==> config.mk <==
export PLATFORM = asap7
export DESIGN_NAME = load_store_unit_flat
export DESIGN_NICKNAME = d
export VERILOG_FILES = /design/src/rtl/riscv_pkg.sv /design/src/rtl/load_store_unit_if.sv /design/src/rtl/lsu_load_align.sv /design/src/rtl/load_store_unit.sv /design/src/flat_wrapper.sv
export SDC_FILE = /design/constraint.sdc
export NUM_CORES = 1
export LEC_CHECK = 0
export BUFFER_PORTS_ARGS = -buffer_cell BUFx2_ASAP7_75t_R
export CAP_MARGIN = 20
export CORE_AREA = 1 1 12.3 12.5
export CORNER = TC
export CTS_CLUSTER_DIAMETER = 15
export DETAILED_ROUTE_END_ITERATION = 12
export DIE_AREA = 0 0 13.3 13.5
export PLACE_DENSITY = 0.85
export SYNTH_ARGS = -nofsm -noshare
export SYNTH_HDL_FRONTEND = slang
export SYNTH_SLANG_ARGS = --single-unit
export TNS_END_PERCENT = 30
==> constraint.sdc <==
# times in ps, capacitances in fF
create_clock -name clock -period 673 [get_ports clock]
set_input_delay 134.6 -clock clock [delete_from_list [all_inputs] [get_ports clock]]
set_output_delay 134.6 -clock clock [all_outputs]
set_load 1 [all_outputs]
==> src/rtl/riscv_pkg.sv <==
// ---------------------------------------------------------------------------
// riscv_pkg: shared LSU FSM states, funct3 and writeback-select encodings
// Rev 1.0
// ---------------------------------------------------------------------------
`default_nettype none

package riscv_pkg;

  typedef enum logic [1:0] {
    ST_IDLE = 2'd0,
    ST_REQ  = 2'd1,
    ST_WAIT = 2'd2,
    ST_DONE = 2'd3
  } lsu_state_e;

  localparam logic [2:0] F3_B  = 3'b000;
  localparam logic [2:0] F3_H  = 3'b001;
  localparam logic [2:0] F3_W  = 3'b010;
  localparam logic [2:0] F3_BU = 3'b100;
  localparam logic [2:0] F3_HU = 3'b101;

  localparam logic [1:0] WB_ALU     = 2'b00;
  localparam logic [1:0] WB_MEM     = 2'b01;
  localparam logic [1:0] WB_PC4     = 2'b10;
  localparam logic [1:0] WB_ALU_ALT = 2'b11;

  // Byte lanes touched by an access of size funct3[1:0] at byte offset off.
  function automatic logic [3:0] byte_enable(input logic [2:0] f3, input logic [1:0] off);
    logic [3:0] be;
    case (f3[1:0])
      2'b00:   be = 4'b0001 << off;
      2'b01:   be = 4'b0011 << off;
      default: be = 4'b1111;
    endcase
    return be;
  endfunction

endpackage

`default_nettype wire

==> src/rtl/load_store_unit_if.sv <==
// ---------------------------------------------------------------------------
// load_store_unit_if: MW-stage pipeline, data-memory bus and writeback signals
// Rev 1.0
// ---------------------------------------------------------------------------
`default_nettype none

interface load_store_unit_if;

  logic        memReadMW;
  logic        memWriteMW;
  logic [2:0]  funct3MW;
  logic [31:0] aluResultMW;
  logic [31:0] readData2MW;
  logic [31:0] readAddressMW;
  logic        regWriteMW;
  logic [4:0]  writeAddressMW;
  logic [1:0]  wbSelMW;

  logic        dmemReq;
  logic        dmemWe;
  logic [31:0] dmemAddr;
  logic [3:0]  dmemBe;
  logic [31:0] dmemWdata;
  logic        dmemGnt;
  logic        dmemRvalid;
  logic [31:0] dmemRdata;

  logic        stallMW;
  logic [31:0] writeBackData;
  logic        regWriteWB;
  logic [4:0]  writeAddressWB;
  logic        accessFault;

  modport master (
    input  memReadMW, memWriteMW, funct3MW, aluResultMW, readData2MW,
           readAddressMW, regWriteMW, writeAddressMW, wbSelMW,
           dmemGnt, dmemRvalid, dmemRdata,
    output dmemReq, dmemWe, dmemAddr, dmemBe, dmemWdata,
           stallMW, writeBackData, regWriteWB, writeAddressWB, accessFault
  );

  modport slave (
    output memReadMW, memWriteMW, funct3MW, aluResultMW, readData2MW,
           readAddressMW, regWriteMW, writeAddressMW, wbSelMW,
           dmemGnt, dmemRvalid, dmemRdata,
    input  dmemReq, dmemWe, dmemAddr, dmemBe, dmemWdata,
           stallMW, writeBackData, regWriteWB, writeAddressWB, accessFault
  );

endinterface

`default_nettype wire

==> src/rtl/lsu_load_align.sv <==
// ---------------------------------------------------------------------------
// lsu_load_align: shifts a read word to its byte offset and sign/zero extends
// Rev 1.0
// ---------------------------------------------------------------------------
`default_nettype none

module lsu_load_align
  import riscv_pkg::*;
(
  input  logic [31:0] rdata_i,
  input  logic [1:0]  offset_i,
  input  logic [2:0]  funct3_i,
  output logic [31:0] data_o
);

  logic [31:0] shifted;

  always_comb begin
    shifted = rdata_i >> {offset_i, 3'b000};
    case (funct3_i)
      F3_B:    data_o = {{24{shifted[7]}}, shifted[7:0]};
      F3_H:    data_o = {{16{shifted[15]}}, shifted[15:0]};
      F3_BU:   data_o = {24'd0, shifted[7:0]};
      F3_HU:   data_o = {16'd0, shifted[15:0]};
      default: data_o = shifted;
    endcase
  end

endmodule

`default_nettype wire

==> src/rtl/load_store_unit.sv <==
// ---------------------------------------------------------------------------
// load_store_unit: MW-stage data-memory access FSM with writeback selection
// Rev 1.0
// ---------------------------------------------------------------------------
`default_nettype none

module load_store_unit
  import riscv_pkg::*;
(
  input  logic               clock,
  input  logic               reset,
  load_store_unit_if.master  bus
);

  lsu_state_e  state_q, state_d;
  logic [31:0] data_q, data_d;
  logic [31:0] load_data;
  logic        legal, aligned, access, fault, req;
  logic [1:0]  off;

  assign off = bus.aluResultMW[1:0];

  always_comb begin
    legal   = 1'b0;
    aligned = 1'b0;
    case (bus.funct3MW)
      F3_B:        begin legal = 1'b1;          aligned = 1'b1;          end
      F3_H:        begin legal = 1'b1;          aligned = ~off[0];       end
      F3_W:        begin legal = 1'b1;          aligned = (off == 2'b00); end
      F3_BU:       begin legal = bus.memReadMW; aligned = 1'b1;          end
      F3_HU:       begin legal = bus.memReadMW; aligned = ~off[0];       end
      default:     begin legal = 1'b0;          aligned = 1'b0;          end
    endcase
    access = (bus.memReadMW ^ bus.memWriteMW) & legal & aligned;
    fault  = (bus.memReadMW | bus.memWriteMW) & ~access;
  end

  lsu_load_align u_align (
    .rdata_i  (bus.dmemRdata),
    .offset_i (off),
    .funct3_i (bus.funct3MW),
    .data_o   (load_data)
  );

  always_ff @(posedge clock) begin
    if (!reset) begin
      state_q <= ST_IDLE;
      data_q  <= 32'd0;
    end else begin
      state_q <= state_d;
      data_q  <= data_d;
    end
  end

  always_comb begin
    state_d = state_q;
    data_d  = data_q;
    req     = 1'b0;
    case (state_q)
      ST_IDLE: begin
        req = access;
        if (access) state_d = bus.dmemGnt ? ST_WAIT : ST_REQ;
      end
      ST_REQ: begin
        req = 1'b1;
        if (bus.dmemGnt) state_d = ST_WAIT;
      end
      ST_WAIT: begin
        // Stores also finish on rvalid; the captured word is simply unused.
        if (bus.dmemRvalid) begin
          data_d  = load_data;
          state_d = ST_DONE;
        end
      end
      ST_DONE: state_d = ST_IDLE;
      default: state_d = ST_IDLE;
    endcase
  end

  assign bus.dmemReq   = req & reset;
  assign bus.dmemWe    = bus.memWriteMW;
  assign bus.dmemAddr  = {bus.aluResultMW[31:2], 2'b00};
  assign bus.dmemBe    = byte_enable(bus.funct3MW, off);

  always_comb begin
    case (bus.funct3MW[1:0])
      2'b00:   bus.dmemWdata = {4{bus.readData2MW[7:0]}};
      2'b01:   bus.dmemWdata = {2{bus.readData2MW[15:0]}};
      default: bus.dmemWdata = bus.readData2MW;
    endcase
  end

  always_comb begin
    case (bus.wbSelMW)
      WB_MEM:            bus.writeBackData = data_q;
      WB_PC4:            bus.writeBackData = bus.readAddressMW + 32'd4;
      WB_ALU, WB_ALU_ALT: bus.writeBackData = bus.aluResultMW;
      default:           bus.writeBackData = bus.aluResultMW;
    endcase
  end

  assign bus.stallMW        = access & (state_q != ST_DONE) & reset;
  assign bus.accessFault    = fault & reset;
  assign bus.regWriteWB     = bus.regWriteMW & ~bus.stallMW & ~fault
                              & (bus.writeAddressMW != 5'd0) & reset;
  assign bus.writeAddressWB = bus.writeAddressMW;

endmodule

`default_nettype wire

==> src/flat_wrapper.sv <==
// flat-port wrapper written by rule: the top's interface ports become plain ports
module load_store_unit_flat import riscv_pkg::*;
  (clock, reset, bus_memReadMW, bus_memWriteMW, bus_funct3MW, bus_aluResultMW, bus_readData2MW, bus_readAddressMW, bus_regWriteMW, bus_writeAddressMW, bus_wbSelMW, bus_dmemGnt, bus_dmemRvalid, bus_dmemRdata, bus_dmemReq, bus_dmemWe, bus_dmemAddr, bus_dmemBe, bus_dmemWdata, bus_stallMW, bus_writeBackData, bus_regWriteWB, bus_writeAddressWB, bus_accessFault);
  load_store_unit_if bus_i ();
  input  logic clock;
  input  logic reset;
  input wire logic [$bits(bus_i.memReadMW)-1:0] bus_memReadMW;
  input wire logic [$bits(bus_i.memWriteMW)-1:0] bus_memWriteMW;
  input wire logic [$bits(bus_i.funct3MW)-1:0] bus_funct3MW;
  input wire logic [$bits(bus_i.aluResultMW)-1:0] bus_aluResultMW;
  input wire logic [$bits(bus_i.readData2MW)-1:0] bus_readData2MW;
  input wire logic [$bits(bus_i.readAddressMW)-1:0] bus_readAddressMW;
  input wire logic [$bits(bus_i.regWriteMW)-1:0] bus_regWriteMW;
  input wire logic [$bits(bus_i.writeAddressMW)-1:0] bus_writeAddressMW;
  input wire logic [$bits(bus_i.wbSelMW)-1:0] bus_wbSelMW;
  input wire logic [$bits(bus_i.dmemGnt)-1:0] bus_dmemGnt;
  input wire logic [$bits(bus_i.dmemRvalid)-1:0] bus_dmemRvalid;
  input wire logic [$bits(bus_i.dmemRdata)-1:0] bus_dmemRdata;
  output wire logic [$bits(bus_i.dmemReq)-1:0] bus_dmemReq;
  output wire logic [$bits(bus_i.dmemWe)-1:0] bus_dmemWe;
  output wire logic [$bits(bus_i.dmemAddr)-1:0] bus_dmemAddr;
  output wire logic [$bits(bus_i.dmemBe)-1:0] bus_dmemBe;
  output wire logic [$bits(bus_i.dmemWdata)-1:0] bus_dmemWdata;
  output wire logic [$bits(bus_i.stallMW)-1:0] bus_stallMW;
  output wire logic [$bits(bus_i.writeBackData)-1:0] bus_writeBackData;
  output wire logic [$bits(bus_i.regWriteWB)-1:0] bus_regWriteWB;
  output wire logic [$bits(bus_i.writeAddressWB)-1:0] bus_writeAddressWB;
  output wire logic [$bits(bus_i.accessFault)-1:0] bus_accessFault;
  assign bus_i.memReadMW = bus_memReadMW;
  assign bus_i.memWriteMW = bus_memWriteMW;
  assign bus_i.funct3MW = bus_funct3MW;
  assign bus_i.aluResultMW = bus_aluResultMW;
  assign bus_i.readData2MW = bus_readData2MW;
  assign bus_i.readAddressMW = bus_readAddressMW;
  assign bus_i.regWriteMW = bus_regWriteMW;
  assign bus_i.writeAddressMW = bus_writeAddressMW;
  assign bus_i.wbSelMW = bus_wbSelMW;
  assign bus_i.dmemGnt = bus_dmemGnt;
  assign bus_i.dmemRvalid = bus_dmemRvalid;
  assign bus_i.dmemRdata = bus_dmemRdata;
  assign bus_dmemReq = bus_i.dmemReq;
  assign bus_dmemWe = bus_i.dmemWe;
  assign bus_dmemAddr = bus_i.dmemAddr;
  assign bus_dmemBe = bus_i.dmemBe;
  assign bus_dmemWdata = bus_i.dmemWdata;
  assign bus_stallMW = bus_i.stallMW;
  assign bus_writeBackData = bus_i.writeBackData;
  assign bus_regWriteWB = bus_i.regWriteWB;
  assign bus_writeAddressWB = bus_i.writeAddressWB;
  assign bus_accessFault = bus_i.accessFault;
  load_store_unit u_core (.clock(clock), .reset(reset), .bus(bus_i));
endmodule
==> run metrics, run 1 <==
status=finished, final reports clean; critical path fanouts, max=43; Filler Cells Inserted=670; Core ar.=roughly 130 um^2; gr usage total=approximately an eighth; Seq/Total Area, Yosys=between 10% and 20%; WL per Instance=2.232 um; Slew headroom=between 40% and 50%; Startpoint Class=primary input; Synth cell types=38; top cell family by delay on the critical path=buffers and inverters; vias after detailed routing=~6200; r2r worst-path depth=5; cts repair resizes=0; Starting Density=approximately half; detailed-route DRC error count=0; largest net degree at the start of global routing=44; area grow syn2layout=24.15%; Async SR Flop Fraction=0%; fraction of synthesized cell area in xor and xnor cells=6.776%; Max IR drop VDD=1543 uV; number of routed nets with antenna violations=0; slowest CP cell=BUFx3; RSZ-0062 raised after global routing=no; synthesized flop and latch total=34; leakage power=between 60 and 70 nW; Worst-Margin Slew=roughly 170 ps; Syn Inst Count=576; Power, Total=approximately 210 uW; critical path buffer and inverter count=3; Worst Path Arrival=403 ps; syn_area_per_cell=approximately 0.11 um^2; Final Hold Vio Count=0; vias in the first global route=between 5000 and 6000; setup TNS after final layout=0 ps; worst clock skew=~3.5 ps; max-cap check violation count=0; Die Width=13.30 um; simple-gate share of the synthesized area=between 30 and 40%; dpl hpwl=1565 um; grt ovf=0; Worst Setup End Kind=output port; clk slew on worst S/H paths=around 23 ps; Post-CTS Setup Bufs=0; Final #Nets=around 900; post-route cell area=79.61 um^2; Main synth FF type=DFFHQNx1; cell mode on critical path=BUFx2; gpl congestion=around 0.63; largest buffer count on any clock path=2; share of layout cells above drive strength 1=between 50 and 60%; num rows=42; P per Cell Area=approximately 2600 nW/um^2; Synth top area share=15.46%; CP Data Required Time=around 540 ps; final wirelength=~1900 um; cell count along the critical path=7; Yosys Warn Count=1; DR pass1 iterations=4; DP Area=78.85 um^2; first-pass GRT wire length=between 2000 and 3000 um; DRT iter0 DRCs=141; CP peak stage delay=approximately 78 ps; fmax=1860 MHz; final core occ=a little over three fifths; Die Ht=between 10 and 15 um; Post-CTS Hold Buffers=0; Total Die Area=about 180 um^2; main combinational cell family by area after synthesis=compound AO/OA/AOI/OAI gates; min Tclk post-route=about 540 ps; root buffer cell=BUFx4; final worst-path cycle share=between 70% and 80%; final setup fails=0; Syn Std Cell Area=64.12 um^2; Slew Viols, Final=0; CP Class=primary input to output port; I/O pin total=around 260; Adder-Cell Fraction of Synth Area=0%; vias per inst=between 7 and 8; hold path cells=1; leading area contributor after synthesis=DFFHQNx1; Antenna Cells=0; clock tree sinks=34; CTS tree=done; synth top area cells=DFFHQNx1 (15%), AO21x1 (14%), AND2x2 (11%); Num CTS Buffers=5; # port buffers=about 250; Clock H-tree levels=2; hold_ws=~64 ps; crit-path cells=BUFx2 > BUFx3 > NOR2x1 > AO21x1 > AO22x1 > OR3x1 > BUFx2; worst hold path type=flip-flop to flip-flop; Clock Latency Late Sink=56 ps; complex-gate fraction of the synthesized area=35.15%
[cell usage after synthesis, types with 3 or more instances]
library cell,number
XOR2x2,10
OA21x2,6
AND4x1,13
OA211x2,27
AND3x1,16
AND2x2,79
AO22x1,18
AND5x1,5
AO221x2,3
BUFx2,81
AOI221x1,17
OR2x2,7
NOR2x1,32
AO21x1,105
INVx1,18
XOR2x1,11
DFFHQNx1,34
NAND2x1,43
AND4x2,7
OR3x1,6
XNOR2x2,4
AO222x2,12
[state kept, by name (all words and copies together), names as in the netlist]
name / cells
u_core.data_q: 32
u_core.state_q: 2
[stage by stage]
step,setup slack (ps),std cells
after global placement,141.6,831
after detailed placement,137.4,831
after global routing,118.8,839
after floorplan,211.2,577
after CTS,136.9,839
final,135.4,839
[where the power goes]
group / switching [mW] / internal [mW] / total [mW]
clock: 0.0223 / 0.0156 / 0.0379
sequential: 0.00318 / 0.0650 / 0.0682
combinational: 0.0457 / 0.0550 / 0.101
[worst register-to-register path: stages (launching register included)]
cell and delay [ps]:
DFFHQNx1 70, INVx1 18, OR3x1 29, BUFx3 54
NAND2x1 41, OA211x2 31
[placed cells by master, fill, tap and decap left out, drive strengths merged, types with 7 or more instances in the layout]
cell and count:
INV 21, AND5 7, NAND2 43, AO22 18
AND4 20, AO222 12, NOR2 32, BUF 260
OA211 27, AND3 16, AO21 105, OR2 7
AOI221 17, DFFHQN 34, AND2 81, XOR2 21
[logic make-up after synthesis]
logic type,after synthesis
buf+inv,103
xor+xnor,26
simple gates,216
flops,34
compound gates,196
other cells,1
[layout make-up]
cell class                      count  area (um^2)  area share [%]
Clock buffer                        5       0.5103          0.6410
Clock inverter                      3       0.2479          0.3114
Inverter                           18       0.7873          0.9890
Multi-Input combinational cell    438        46.98           59.01
Sequential cell                    34        9.914           12.45
Tap cell                           84        2.449           3.077
Tie cell                            2      0.08748          0.1099
Timing Repair Buffer              255        18.63           23.41
[layer usage]
layer	vias up	wire length, um	global-route usage [%]
M7	-	0	0
M6	0	0	0
M5	0	68	2.856
M4	86	380	9.001
M3	599	778	22.02
M2	3111	645	26.34
M1	2374	-	-
[worst paths after layout]
path / startpoint / endpoint / slack (ps)
max reg2reg: u_core.state_q[0] / u_core.data_q[13] / 417
min: u_core.data_q[7] / u_core.data_q[7] / 64
max: bus_wbSelMW[1] / bus_writeBackData[17] / 135
min reg2reg: u_core.data_q[7] / u_core.data_q[7] / 64
Power figures use the tool's default switching activity.
==> inputs of run 2 (changes only) <==
CORE_AREA = 1 1 12.6 12.8   (was 1 1 12.3 12.5)
DIE_AREA = 0 0 13.6 13.8   (was 0 0 13.3 13.5)
PLACE_DENSITY = 0.81   (was 0.85)
clock period = 560 ps   (was 673 ps; I/O delays follow)
==> run 2 against run 1 <==
First-iteration DRC count is 35% lower. Worst setup slack lost 58 ps. Register-to-register slack got worse by 170 ps. Via count about the same. Combinational power grew 21%. Critical path type unchanged. Critical endpoint is now bus_writeBackData[27]. Highest routed layer unchanged.
==> run metrics, run 2 (synthesis results as in run 1) <==
I/O pin total=255; number of routed nets with antenna violations=0; cts repair resizes=0; M2 wire length=about 630 um; Antenna Cells=0; vias per inst=around 7.3; # port buffers=between 200 and 300; vias in the first global route=5836; CP Data Required Time=around 450 ps; Worst Setup End Kind=output port; detailed-route DRC error count=0; share of layout cells above drive strength 1=between 50% and 60%; grt ovf=0; final worst-path cycle share=86.10%; status=finished, final reports clean; DRT iter0 DRCs=roughly 90; Worst-Margin Slew=around 260 ps; clk slew on worst S/H paths=around 21 ps; Power, Total=between 200 and 300 uW; leakage power=between 60 and 70 nW; Largest Register=u_core.data_q; vias after detailed routing=6172; gr usage total=a little under an eighth; root buffer cell=BUFx4; worst hold path type=flip-flop to flip-flop; P per Cell Area=~3400 nW/um^2; hold_ws=64.45 ps; dpl hpwl=1588 um; Post-CTS Hold Buffers=0; max-cap check violation count=0; DR pass1 iterations=4; first-pass GRT wire length=approximately 2900 um; worst clock skew=~3.8 ps; Final #Nets=between 900 and 1000; RSZ-0062 raised after global routing=no; Total Die Area=around 190 um^2; min Tclk post-route=slightly below 500 ps; clock tree sinks=34; Clock H-tree levels=2; WL M4=just over 400 um; Die Width=13.60 um; WL per Instance=about 2.3 um; Slew headroom=approximately a fifth; DP Area=slightly below 80 um^2; Post-CTS Setup Bufs=0; Max IR drop VDD=around 1400 uV; largest net degree at the start of global routing=34; gpl congestion=around 0.61; Slew Viols, Final=0; setup TNS after final layout=0 ps; final wirelength=roughly 1900 um; Worst Path Arrival=370 ps; M3 wire len=800 um; Startpoint Class=primary input; Core ar.=134.2 um^2; Clock Latency Late Sink=roughly 56 ps; commonest non-fill, non-tap cell in the layout=BUFx2; Die Ht=around 14 um; Num CTS Buffers=5; most frequent cells in the layout=BUFx2 (252), AO21x1 (105), AND2x2 (79); final setup fails=0; fmax=about 2100 MHz; post-route cell area=80.41 um^2; final setup margin=between 70 and 80 ps; CP Class=primary input to output port; largest buffer count on any clock path=2; num rows=43; critical path fanouts, max=8; Final Hold Vio Count=0; CTS tree=done; Largest regs=u_core.data_q x32, u_core.state_q x2; Starting Density=47.79%; dpl ws=about 80 ps; area grow syn2layout=25.40%; Largest register FFs=32
==> run 2: changes by cell type in the layout (fill, tap and decap cells not counted), sizes merged <==
cell,before,now
BUF,260,265
INV,21,18
==> run 2: report_power, final <==
group          total (mW)  switching (mW)  internal [mW]
combinational       0.122          0.0553         0.0667
sequential         0.0819         0.00375         0.0781
clock              0.0702          0.0257         0.0445
total               0.274          0.0847          0.189
==> run 2: final cells by class <==
type | instances | area, um^2
clock buffers | 8 | 1.268
fillers | 709 | 53.76
inverters | 18 | 0.7873
multi-input cells | 438 | 46.98
flip-flops and latches | 34 | 9.914
well taps | 86 | 2.508
tie cells | 2 | 0.08748
repair buffers | 257 | 18.87
==> run 2: worst paths after layout <==
kind / from / endpoint / slack (ps) / cells after the start
max: bus_readAddressMW[5] / bus_writeBackData[27] / 78 / 7
min: u_core.data_q[28] / u_core.data_q[28] / 64 / 1
max reg2reg: u_core.state_q[0] / u_core.data_q[25] / 249 / 4
min reg2reg: u_core.data_q[28] / u_core.data_q[28] / 64 / 1
==> run 2: critical path, stage by stage <==
cell,delay (ps)
BUFx2,19
AND5x2,50
AND4x1,60
AND4x2,49
XOR2x1,13
AO222x2,43
BUFx2,21
==> run 2: metal layers <==
metal | up-vias | part of all wire [%] | global-route usage [%]
M1 | 2379 | - | -
M2 | 3167 | 33 | 24.92
M3 | 561 | 42 | 21.28
M4 | 65 | 22 | 8.995
M5 | 0 | 3.0 | 2.721
M6 | 0 | 0 | 0
M7 | - | 0 | 0
==> run 2: through the flow <==
step                cells  util [%]
floorplan             577         -
global placement      835     58.99
detailed placement    835     58.99
CTS                   843     59.93
global route          843     59.93
finish                843     59.93
==> inputs of run 3 (changes only) <==
PLACE_DENSITY = 0.94   (was 0.81)
==> run 3 against run 2 <==
Wire length fell by 0.42%. Sequential cell count did not move. Global-route usage barely moved. Combinational power barely moved. Highest routed layer unchanged.
==> run metrics, run 3 (synthesis results as in run 1) <==
status=finished, final reports clean; share of layout cells above drive strength 1=56.20%; gr usage total=between 10% and 20%; num rows=between 40 and 50; gpl congestion=~0.63; M3 wire len=801 um; cts repair resizes=0; slowest CP cell=AND4x1; WL per Instance=roughly 2.2 um; vias per inst=around 7.4; final setup fails=0; Largest Register=u_core.data_q; largest net degree at the start of global routing=33; critical path buffer and inverter count=2; RR Startpoint=u_core.state_q[0]; P per Cell Area=3411 nW/um^2; Hold EP=u_core.data_q[22]; DRT iter0 DRCs=116; fmax=roughly 2100 MHz; DP Cell Count=836; Antenna Cells=0; Largest register FFs=32; Final #Nets=902; CP Class=primary input to output port; Clock Latency Late Sink=55 ps; dpl hpwl=roughly 1600 um; area grow syn2layout=25.44%; Worst Setup End Kind=output port; Clock H-tree levels=2; Filler Cells Inserted=~710; top cell family by delay on the critical path=simple AND/OR/NAND/NOR gates; post-route cell area=80.44 um^2; clock tree sinks=34; Slew headroom=between 15 and 20%; most frequent cells in the layout=BUFx2 (252), AO21x1 (105), AND2x2 (79); min Tclk post-route=about 490 ps; CP peak stage delay=around 62 ps; Max IR drop VDD=around 1200 uV; r2r worst-path depth=4; # port buffers=about 250; cell mode on critical path=BUFx2; final wirelength=between 1500 and 2000 um; I/O pin total=255; first-pass GRT wire length=~2900 um; Largest regs=u_core.data_q x32, u_core.state_q x2; WL M4=around 400 um; root buffer cell=BUFx4; RSZ-0062 raised after global routing=no; Num CTS Buffers=5; Starting Density=a little under half; Worst-Margin Slew=~260 ps; Die Width=between 10 and 15 um; DP Area=approximately 79 um^2; hold_ws=about 63 ps; Total Die Area=~190 um^2; Post-CTS Hold Buffers=0; DR pass1 iterations=4; Worst Path Arrival=roughly 370 ps; detailed-route DRC error count=0; largest buffer count on any clock path=2; critical path fanouts, max=8; Post-CTS Setup Bufs=0; Die Ht=between 10 and 15 um; crit-path cells=BUFx2 > AND5x2 > AND4x1 > AND4x2 > XOR2x1 > AO222x2 > BUFx2; number of routed nets with antenna violations=0; hold path cells=1; Slew Viols, Final=0; M2 wire length=620 um; fin cells=844; setup slack, reg-to-reg=between 200 and 250 ps; Core ar.=about 130 um^2; grt ovf=0; Final Hold Vio Count=0; final core occ=between 50% and 60%; vias after detailed routing=about 6200; clk slew on worst S/H paths=around 22 ps; Startpoint Class=primary input; max-cap check violation count=0; worst hold path type=flip-flop to flip-flop; final worst-path cycle share=just under 90%; worst clock skew=~2.5 ps; setup TNS after final layout=0 ps; CTS tree=done; reg2reg end=u_core.data_q[20]; CP Data Required Time=roughly 450 ps; commonest non-fill, non-tap cell in the layout=BUFx2; vias in the first global route=approximately 5700; leakage power=between 60 and 70 nW; HP Start=u_core.data_q[22]
-- run 3: cell count changes in the layout (fill, tap and decap cells not counted) --
cell,before,now
BUFx3,4,6
BUFx6f,1,0
-- run 3: final cells by class --
class | instances | area, um^2 | area share, %
multi-input combinational | 438 | 46.98 | 58.40
tap | 86 | 2.508 | 3.118
inverter | 18 | 0.7873 | 0.9788
clock buffer | 8 | 1.268 | 1.577
sequential | 34 | 9.914 | 12.33
tie | 2 | 0.08748 | 0.1088
timing repair buffer | 258 | 18.90 | 23.49
-- run 3: per-stage QoR --
step / power (mW) / setup slack [ps]
2_1_floorplan: 0.1623 / 143.4
3_3_place_gp: 0.2052 / 81.71
3_5_place_dp: 0.2063 / 78.64
4_1_cts: 0.2736 / 76.82
5_1_grt: 0.2818 / 69.29
6_report: 0.2744 / 74.02
-- run 3: routing by layer --
layer  vias to the layer above  GRT usage (%)  part of all wire, %
M1                        2382              -                    -
M2                        3178          25.46                   33
M3                         634          21.56                   42
M4                          50          7.701                   21
M5                           0          2.984                  3.4
M6                           0              0                    0
M7                           -              0                    0
-- run 3: worst reg2reg max path, stage delays in order (launching register included) --
cell and delay, ps:
DFFHQNx1 70, INVx1 18, OR3x1 116, BUFx3 70, AOI221x1 23
-- run 3: worst max-delay path by stage --
stage          cells past startpoint                     to  slack (ps)            startpoint
6_report                           7  bus_writeBackData[27]          74  bus_readAddressMW[2]
5_1_grt                            7  bus_writeBackData[27]          69  bus_readAddressMW[2]
4_1_cts                            7  bus_writeBackData[27]          77  bus_readAddressMW[2]
3_5_place_dp                       7  bus_writeBackData[27]          79  bus_readAddressMW[2]
3_3_place_gp                       7  bus_writeBackData[27]          82  bus_readAddressMW[2]
2_1_floorplan                      6  bus_writeBackData[28]         143  bus_readAddressMW[6]
-- run 3: power by group --
group	internal (mW)	switching [mW]
combinational	0.0667	0.0553
sequential	0.0781	0.00373
clock	0.0445	0.0260
